===== config.mk =====
export PLATFORM = asap7
export DESIGN_NAME = ahb_default_slave
export DESIGN_NICKNAME = d
export VERILOG_FILES = /design/src/rtl/ahb_default_slave.sv
export SDC_FILE = /design/constraint.sdc
export NUM_CORES = 1
export LEC_CHECK = 0
export ABC_AREA = 1
export BUFFER_PORTS_ARGS = -buffer_cell BUFx2_ASAP7_75t_R
export CORE_MARGIN = 1.5
export CORE_UTILIZATION = 25
export CORNER = BC
export DETAILED_ROUTE_END_ITERATION = 10
export PLACE_DENSITY = 0.51
export SYNTH_ARGS = -nofsm -noshare
export SYNTH_HDL_FRONTEND = slang
export SYNTH_SLANG_ARGS = --single-unit

===== constraint.sdc =====
# times in ps, capacitances in fF
create_clock -name HCLK -period 580 [get_ports HCLK]
set_clock_uncertainty 20 [all_clocks]
set_input_delay 116 -clock HCLK [delete_from_list [all_inputs] [get_ports HCLK]]
set_output_delay 116 -clock HCLK [all_outputs]
set_load 1 [all_outputs]

===== src/rtl/ahb_default_slave.sv =====
// AHB default slave: two-cycle ERROR for unmapped transfers, OKAY for IDLE/BUSY,
// plus a small error log (count, last address/attributes) for debug software.
module ahb_default_slave #(
    parameter int          CNT_W      = 16,
    parameter logic [1:0]  RESP_OKAY  = 2'b00,
    parameter logic [1:0]  RESP_ERROR = 2'b01
) (
    input  logic             HCLK,
    input  logic             HRESET,
    input  logic             HSEL,
    input  logic [31:0]      HADDR,
    input  logic [1:0]       HTRANS,
    input  logic             HWRITE,
    input  logic [2:0]       HSIZE,
    input  logic             HREADY,
    output logic [31:0]      HRDATA,
    output logic [1:0]       HRESP,
    output logic             HREADYOUT,
    output logic [CNT_W-1:0] err_count,
    output logic [31:0]      err_addr,
    output logic [3:0]       err_attr,
    output logic             err_valid,
    input  logic             err_clr
);

    typedef enum logic [1:0] {
        S_IDLE = 2'd0,
        S_ERR1 = 2'd1,
        S_ERR2 = 2'd2
    } state_t;

    state_t           state_q, state_d;
    logic             hreadyout_q, hreadyout_d;
    logic [1:0]       hresp_q, hresp_d;
    logic [CNT_W-1:0] cnt_q, cnt_d;
    logic [31:0]      addr_q, addr_d;
    logic [3:0]       attr_q, attr_d;
    logic             valid_q, valid_d;

    logic accept;
    logic log_en;
    logic unused_htrans0;

    assign unused_htrans0 = HTRANS[0];
    assign accept = HSEL & HREADY & HTRANS[1];
    // ERR1 never takes a new transfer, so the log only counts responses issued
    assign log_en = accept & (state_q != S_ERR1);

    always_comb begin
        state_d = state_q;
        unique case (state_q)
            S_IDLE:  if (accept) state_d = S_ERR1;
            S_ERR1:  state_d = S_ERR2;
            S_ERR2:  state_d = accept ? S_ERR1 : S_IDLE;
            default: state_d = S_IDLE;
        endcase
        hreadyout_d = (state_d != S_ERR1);
        hresp_d     = (state_d == S_IDLE) ? RESP_OKAY : RESP_ERROR;
    end

    always_comb begin
        cnt_d   = cnt_q;
        addr_d  = addr_q;
        attr_d  = attr_q;
        valid_d = valid_q;
        if (log_en) begin
            addr_d  = HADDR;
            attr_d  = {HWRITE, HSIZE};
            valid_d = 1'b1;
            if (err_clr)
                cnt_d = CNT_W'(1);
            else if (cnt_q != {CNT_W{1'b1}})
                cnt_d = cnt_q + CNT_W'(1);
        end else if (err_clr) begin
            cnt_d   = '0;
            valid_d = 1'b0;
        end
    end

    always_ff @(posedge HCLK or posedge HRESET) begin
        if (HRESET) begin
            state_q     <= S_IDLE;
            hreadyout_q <= 1'b1;
            hresp_q     <= RESP_OKAY;
            cnt_q       <= '0;
            addr_q      <= '0;
            attr_q      <= '0;
            valid_q     <= 1'b0;
        end else begin
            state_q     <= state_d;
            hreadyout_q <= hreadyout_d;
            hresp_q     <= hresp_d;
            cnt_q       <= cnt_d;
            addr_q      <= addr_d;
            attr_q      <= attr_d;
            valid_q     <= valid_d;
        end
    end

    assign HRDATA    = 32'h0;
    assign HRESP     = hresp_q;
    assign HREADYOUT = hreadyout_q;
    assign err_count = cnt_q;
    assign err_addr  = addr_q;
    assign err_attr  = attr_q;
    assign err_valid = valid_q;

endmodule


==> run summary, run 1 <==
CTS Sinks: 57
Clock Path Buffers: 2
GRT Total Usage: 0.0466
Clock Latency Late Sink: 46 ps
Yosys warns: 1
Yosys top cell area share: 0.482
Htree depth: 3
Via-per-instance ratio: 5.21
Final hold viol count: 0
Post-synthesis cell type count: 25
Root buffer cell: BUFx4
First drt pass iteration count: 2
Pwr/cell area: 6620 mW/mm2
Ant. Diodes: 0
Share of layout cells above drive strength 1: 0.307
Core area: 176 um2
Finished Cell Area: 57.6 um2
Fill count: 881
Max VDD drop: 1.48 mV
CTS tree: done
CP max stage cell: BUFx3
Total Power: 0.381 mW
CTS Buf Count: 9
Outcome: complete, no violations
Final Non-Filler Cells: 587
Crit path largest cell delay: 53 ps
Fmax: 3.36 GHz
Final Max Tran Viols: 0
Placed cell count: 571
Worst slew margin: 0.482
Die height: 16.4 um
DIE AREA: 269 um2
Setup Fix Bufs, Post-CTS: 0
CP startpoint kind: input port
Routed WL per cell: 1.72 um
# rows: 49
Critical path class: in2reg
Required time worst endpoint: 600 ps
Yosys reg bits: 57
Synth area leader: DFFASRHQNx1
Hold_buf cts: 0
Clock slew at reported path FFs: 16 ps
Hold Crit Class: reg2reg
Final RePlAce weighted congestion: 0.536
Area grow syn2layout: 28.5%
Initial Utilization: 0.254
Vias after detailed routing: 3059
Die Wd: 16.4 um
Max-cap violations: 0
Synth cell count leaders: INVx1, DFFASRHQNx1, NOR2x1, AO21x1, BUFx2
Placed cell area: 55.4 um2
Crit-path max FO: 59
Static leakage power: 25.2 nW
Drt drc: 0
Sequential area share after synthesis: 0.482
Kind of cell adding the most delay to the critical path: simple AND/OR/NAND/NOR gates
Worst setup EP type: flip-flop
Dominant cells by area after synthesis: DFFASRHQNx1, NOR2x1, AO21x1, BUFx2, INVx1
Vias in the first global route: 2942
Predominant post-synthesis flop cell: DFFASRHQNx1
FF-to-FF path depth: 7
Final period util: 0.512
Syn Inst Count: 330
Syn Area/Cell: 0.136 um2
Critical Path Stages: 6
DP Wirelength: 802 um
Final setup violating endpoints: 0
Asr flop ratio synth: 1.00
Post-detailed-routing wire length: 1010 um
Slew @ Worst Pin: 166 ps
Setup TNS: 0 ps
Arr. time, crit path: 317 ps
Crit path cell chain: BUFx2 > AND3x1 > AND2x2 > BUFx3 > NOR2x1 > AO21x1
Global-route wire length before repair: 1550 um
Mapped Area: 44.8 um2
Top-count cell post-synth: INVx1
Net count, final: 527
Final period demand of the worst path: 297 ps
# IOs: 131
Hold Crit Depth: 1
DRT antenna net count: 0
Pin count of the biggest net entering global routing: 60
Final core occ: 0.326
DRT iter0 DRCs: 55
Buffers & Inverters on Critical Path: 2
Unrepaired setup endpoints after global routing: false
# port buffers: 96
CTS-repair resized insts: 0
GRT Residual Overflow: 0
[where the power goes]
group	switching, mW	leakage (nW)	internal (mW)
registers	0.0141	6.29	0.134
clock network	0.0582	1.80	0.0891
logic	0.0412	17.1	0.0443
[final timing paths]
kind                         startpoint            to  slack [ps]
min in group asynchronous        HRESET      HRESP[0]          83
min reg2reg                err_count[6]  err_count[6]          24
max reg2reg                err_count[0]  err_count[4]         316
min                        err_count[6]  err_count[6]          24
max in group asynchronous        HRESET  err_addr[28]         366
max                              HREADY  err_addr[28]         283
[layout by cell type (no fill, tap or decap), drive strengths merged]
cell type,count
BUF,112
INV,64
DFFASRHQN,57
TIEHI,57
NOR2,52
AO21,44
TIELO,33
NAND2,23
OAI21,18
XOR2,8
AND2,5
AND3,4
NAND3,4
NOR3,3
OA21,2
OR2,1
XNOR2,1
AOI21,1
[logic make-up (layout without fill, tap and decap cells)]
group           after synthesis  in the layout  synth area share
simple gates                 92             92             0.207
xor+xnor                      9              9            0.0322
compound gates               65             65             0.141
flops                        57             57             0.482
other cells                   2             90           0.00195
buf+inv                     105            176             0.136
[registers in the layout, summed over array words and instances, names as in the netlist]
signal	cells
state_q	2
err_attr	4
HREADYOUT	1
err_valid	1
HRESP	1
err_addr	32
err_count	16
[layer usage]
layer  GRT usage  vias up  wire, um
M1             -     1180         -
M2         0.104     1625       416
M3        0.0831      184       431
M4        0.0232       70       102
M5        0.0204        0        56
M6             0        0         0
M7             0        -         0
[layout make-up]
cell class                      count  area [um2]  share of cell area
Tie cell                           90        3.94              0.0684
Tap cell                           98        2.86              0.0496
Clock inverter                      2       0.175             0.00304
Sequential cell                    57        21.6               0.375
Timing Repair Buffer               98        7.17               0.125
Multi-Input combinational cell    166        17.0               0.296
Clock buffer                       14        1.97              0.0342
Inverter                           62        2.84              0.0494
[stage by stage]
stage	worst slack, ps	hold slack, ps
after floorplan	293	22.1
after global placement	245	23.6
after detailed placement	242	24.5
after CTS	290	24.7
after global routing	281	26.0
final	283	24.2
Note: power is estimated with default switching activity, not from simulation.
==> run 2, diff against run 1 <==
==> constraint.sdc (replaced) <==
# times in ps, capacitances in fF
create_clock -name HCLK -period 280 [get_ports HCLK]
set_clock_uncertainty 20 [all_clocks]
set_input_delay 56 -clock HCLK [delete_from_list [all_inputs] [get_ports HCLK]]
set_output_delay 56 -clock HCLK [all_outputs]
set_load 1 [all_outputs]
==> run summary, run 2 (synthesis gave the netlist of run 1 again) <==
Outcome: complete, no violations
Critical path class: reg2reg
Crit path cell chain: NOR2x2 > NAND2x2 > NOR2x2 > NAND2x2 > OAI21x1 > BUFx3 > NAND2x2 > OAI21x1
Most frequent cells in the layout: BUFx2, INVx1, DFFASRHQNx1, TIEHIx1, NOR2x1
Die height: 16.4 um (unchanged)
Post-detailed-routing wire length: 1020 um (+1.1%)
Worst slew margin: 0.708 (+0.226)
Hold slack final: 2.73 ps (-21.5 ps)
Placed cell area: 55.8 um2 (+0.58%)
Final period demand of the worst path: 234 ps
Total Power: 0.772 mW (+100%)
Pre-CTS WS: 47.8 ps (-194 ps)
First drt pass iteration count: 2 (unchanged)
M3 Wirelength: 424 um (-1.6%)
Setup ws final: 45.7 ps (-237 ps)
Register area: 21.6 um2 (unchanged)
Htree depth: 3 (unchanged)
Ant. Diodes: 0 (unchanged)
Initial Utilization: 0.254 (unchanged)
Final setup violating endpoints: 0 (unchanged)
Root buffer cell: BUFx4
Fill count: 901 (+2.3%)
DRT antenna net count: 0 (unchanged)
Required time worst endpoint: 300 ps (-300 ps)
Final period util: 0.837
DIE AREA: 269 um2 (unchanged)
Most common cell on crit path: NAND2x2
Multi-input gate area: 17.0 um2 (unchanged)
Setup TNS: 0 ps (unchanged)
DP Wirelength: 802 um (about the same)
Routed WL per cell: 1.66 um (-3.5%)
Die Wd: 16.4 um (unchanged)
Wl on M2: 436 um (+4.8%)
Net count, final: 555 (+5.3%)
Finished Cell Area: 59.5 um2 (+3.3%)
CP max stage cell: DFFASRHQNx1
Via-per-instance ratio: 5.13 (-1.5%)
Kind of cell adding the most delay to the critical path: simple AND/OR/NAND/NOR gates
Final core occ: 0.337 (+0.0109)
Setup Fix Bufs, Post-CTS: 0 (unchanged)
Clock slew at reported path FFs: 16 ps (about the same)
Vias in the first global route: 3090 (+5.0%)
Pin count of the biggest net entering global routing: 58 (-3.3%)
Final Max Tran Viols: 0 (unchanged)
Global-route wire length before repair: 1570 um (+1.5%)
Clock Path Buffers: 2 (unchanged)
Vias after detailed routing: 3156 (+3.2%)
GRT Total Usage: 0.0466 (about the same)
# IOs: 131 (unchanged)
CTS Buf Count: 9 (unchanged)
Final hold viol count: 0 (unchanged)
Static leakage power: 26.3 nW (+4.6%)
Arr. time, crit path: 254 ps (-63 ps)
Buffers & Inverters on Critical Path: 1 (-1)
CTS tree: done
Final Non-Filler Cells: 615 (+4.8%)
DRT iter0 DRCs: 46 (-16%)
# rows: 49 (unchanged)
Share of layout cells above drive strength 1: 0.344 (+0.0375)
Area grow syn2layout: 32.7%
Flip-flop count of the largest register after layout: 32 (unchanged)
Slew @ Worst Pin: 93.5 ps (-72.3 ps)
Worst setup EP type: flip-flop
Max-cap violations: 0 (unchanged)
Crit path largest cell delay: 61 ps (+8 ps)
Placed cell count: 574 (+0.53%)
Clock Latency Late Sink: 46 ps (about the same)
Fmax: 4.27 GHz
Final RePlAce weighted congestion: 0.540 (+0.63%)
CTS Sinks: 57 (unchanged)
Crit-path max FO: 7 (-88%)
Drt drc: 0 (unchanged)
M4 Wirelength: 93 um (-8.8%)
GRT Residual Overflow: 0 (unchanged)
Max VDD drop: 2.51 mV (+70%)
Pwr/cell area: 13000 mW/mm2 (+96%)
Hold Crit Class: in2reg
# port buffers: 96 (unchanged)
Core area: 176 um2 (unchanged)
Most common cell after layout, fill and taps aside: BUFx2
CP startpoint kind: flip-flop
Unrepaired setup endpoints after global routing: false
[run 2: repair_timing]
item	CTS	global route
resized for setup	0	0
hold buffers	10	15
hold endpoints to repair	10	15
[run 2: path summary, 6_finish.rpt]
kind | start | to | slack [ps] | cells after the start
min in group asynchronous | HRESET | err_addr[15] | 11 | 3
max in group asynchronous | HRESET | HREADYOUT | 191 | 3
max reg2reg | err_count[0] | err_count[10] | 46 | 8
min reg2reg | err_count[6] | err_count[6] | 24 | 1
max | err_count[0] | err_count[10] | 46 | 8
min | HADDR[13] | err_addr[13] | 3 | 2
[run 2: cell type report]
type                            count  area share
Multi-Input combinational cell    166       0.286
Clock inverter                      3     0.00392
Timing Repair Buffer              126       0.157
Inverter                           62      0.0478
Clock buffer                       13      0.0284
Tap cell                           98      0.0480
Sequential cell                    57       0.363
Tie cell                           90      0.0661
[run 2: metal layers]
| layer | track usage | share of wire | up-vias |
|---|---|---|---|
| M7 | 0 | 0 | - |
| M6 | 0 | 0 | 0 |
| M5 | 0.0224 | 0.062 | 0 |
| M4 | 0.0194 | 0.091 | 65 |
| M3 | 0.0821 | 0.42 | 177 |
| M2 | 0.107 | 0.43 | 1678 |
| M1 | - | - | 1236 |
[run 2: report_power, final]
part           switching, mW  internal [mW]
logic                 0.0874         0.0983
clock network          0.121          0.158
registers             0.0293          0.278
==> run 3, diff against run 2 <==
==> constraint.sdc (replaced) <==
# times in ps, capacitances in fF
create_clock -name HCLK -period 240 [get_ports HCLK]
set_clock_uncertainty 20 [all_clocks]
set_input_delay 48 -clock HCLK [delete_from_list [all_inputs] [get_ports HCLK]]
set_output_delay 48 -clock HCLK [all_outputs]
set_load 1 [all_outputs]
==> run summary, run 3 (synthesis gave the netlist of run 1 again) <==
Outcome: complete, no violations
Final Non-Filler Cells: 637 (+3.6%)
R2r endpoint: err_count[14]
GRT Residual Overflow: 0 (unchanged)
Post-detailed-routing wire length: 1050 um (+3.1%)
Area grow syn2layout: 36.4%
GRT Total Usage: 0.0480 (+0.00137)
Most frequent cells in the layout: BUFx2, INVx1, DFFASRHQNx1, TIEHIx1, NOR2x1
Final setup violating endpoints: 0 (unchanged)
DRT iter0 DRCs: 57 (+24%)
CTS tree: done
# rows: 49 (unchanged)
Die height: 16.4 um (unchanged)
Hold Crit Class: in2async
Clock Latency Late Sink: 47 ps (about the same)
Clock slew at reported path FFs: 17 ps (about the same)
Routed WL per cell: 1.65 um (-0.42%)
Max-cap violations: 0 (unchanged)
Final hold viol count: 0 (unchanged)
CTS Sinks: 57 (unchanged)
DRT antenna net count: 0 (unchanged)
Final Max Tran Viols: 0 (unchanged)
Pwr/cell area: 14000 mW/mm2 (+8.1%)
Drt drc: 0 (unchanged)
Final period demand of the worst path: 220 ps (-14.3 ps)
CTS Buf Count: 9 (unchanged)
RR Startpoint: err_count[5]
Initial Utilization: 0.254 (unchanged)
Net count, final: 577 (+4.0%)
Fill count: 883 (-2.0%)
# port buffers: 96 (unchanged)
Pre-CTS WS: 22.3 ps (-25.5 ps)
Core area: 176 um2 (unchanged)
Vias after detailed routing: 3316 (+5.1%)
Critical path class: reg2reg
Placed cell count: 578 (+0.70%)
Final RePlAce weighted congestion: 0.533 (-1.2%)
Setup TNS: 0 ps (unchanged)
Fmax: 4.55 GHz (+6.5%)
First drt pass iteration count: 2 (unchanged)
CTS-repair resized insts: 0 (unchanged)
Setup ws final: 20.1 ps (-25.7 ps)
Die Wd: 16.4 um (unchanged)
Slew @ Worst Pin: 89.0 ps (-4.48 ps)
Unrepaired setup endpoints after global routing: false
Max VDD drop: 2.81 mV (+12%)
FF-to-FF path depth: 8 (unchanged)
DIE AREA: 269 um2 (unchanged)
R2R setup slack: 20 ps (-26 ps)
Flip-flop count of the largest register after layout: 32 (unchanged)
DP Wirelength: 800 um (-0.34%)
# IOs: 131 (unchanged)
Ant. Diodes: 0 (unchanged)
Vias in the first global route: 3213 (+4.0%)
Via-per-instance ratio: 5.21 (+1.4%)
Final period util: 0.916 (+0.0797)
Static leakage power: 27.5 nW (+4.2%)
Root buffer cell: BUFx4
Share of layout cells above drive strength 1: 0.371 (+0.0268)
Crit-path max FO: 7 (unchanged)
Clock Path Buffers: 2 (unchanged)
Required time worst endpoint: 261 ps (-38 ps)
Global-route wire length before repair: 1630 um (+3.4%)
Pin count of the biggest net entering global routing: 58 (unchanged)
Arr. time, crit path: 241 ps (-13 ps)
Htree depth: 3 (unchanged)
Worst slew margin: 0.722 (+0.0140)
Worst setup EP type: flip-flop
CP startpoint kind: flip-flop
Most common cell after layout, fill and taps aside: BUFx2
run 3: cell types whose count changed in the layout (fill, tap and decap cells not counted), sizes merged:
cell     change
BUF         +18
CKINVDC      +1
INV          +3
run 3: repair_timing:
action                     CTS  global route
hold endpoints to repair    36             7
setup endpoints to repair    0             0
setup buffers                0             0
hold buffers                36             7
run 3: metrics by stage:
stage	cell area, um2	hold slack, ps	utilization	total power [mW]
global placement	56.2	23.5	0.319	0.574
CTS	60.6	1.09	0.344	0.866
finish	61.1	3.20	0.347	0.858
global route	61.1	-0.0118	0.347	0.896
detailed placement	56.2	24.4	0.319	0.576
floorplan	48.7	22.1	-	0.504
run 3: worst max path at each step:
stage                 startpoint       endpoint  slack (ps)
floorplan                 HRESET      HREADYOUT          21
global placement    err_count[5]  err_count[10]          23
detailed placement  err_count[5]  err_count[10]          22
CTS                 err_count[5]  err_count[11]          20
global route        err_count[5]  err_count[14]          11
finish              err_count[5]  err_count[14]          20
run 3: where the power goes:
part	leakage, nW	switching [mW]	total (mW)	internal [mW]
Sequential	6.29	0.0336	0.357	0.324
Clock	1.19	0.164	0.274	0.110
Combinational	20.0	0.106	0.227	0.121
run 3: layer usage:
layer,track usage,vias up,wire (um)
M3,0.0866,190,458
M6,0,0,0
M4,0.0244,64,101
M2,0.107,1782,438
M5,0.0192,0,52
M1,-,1280,-
M7,0,-,0
run 3: critical path, stage by stage (launching register included):
cell and delay (ps):
DFFASRHQNx1 58, NOR2x2 18, NAND2x1 17, NOR2x2 18, NAND2x2 18, OAI21x1 18
BUFx6f 23, NAND2x2 10, OAI21x1 9
run 3: area by class of cell:
class	instances	area, um2	area share
inverter	62	2.84	0.0465
tie	90	3.94	0.0644
timing repair buffer	148	11.1	0.181
clock buffer	9	0.919	0.0150
clock inverter	7	0.860	0.0141
sequential	57	21.6	0.353
tap	98	2.86	0.0467
multi-input combinational	166	17.0	0.278
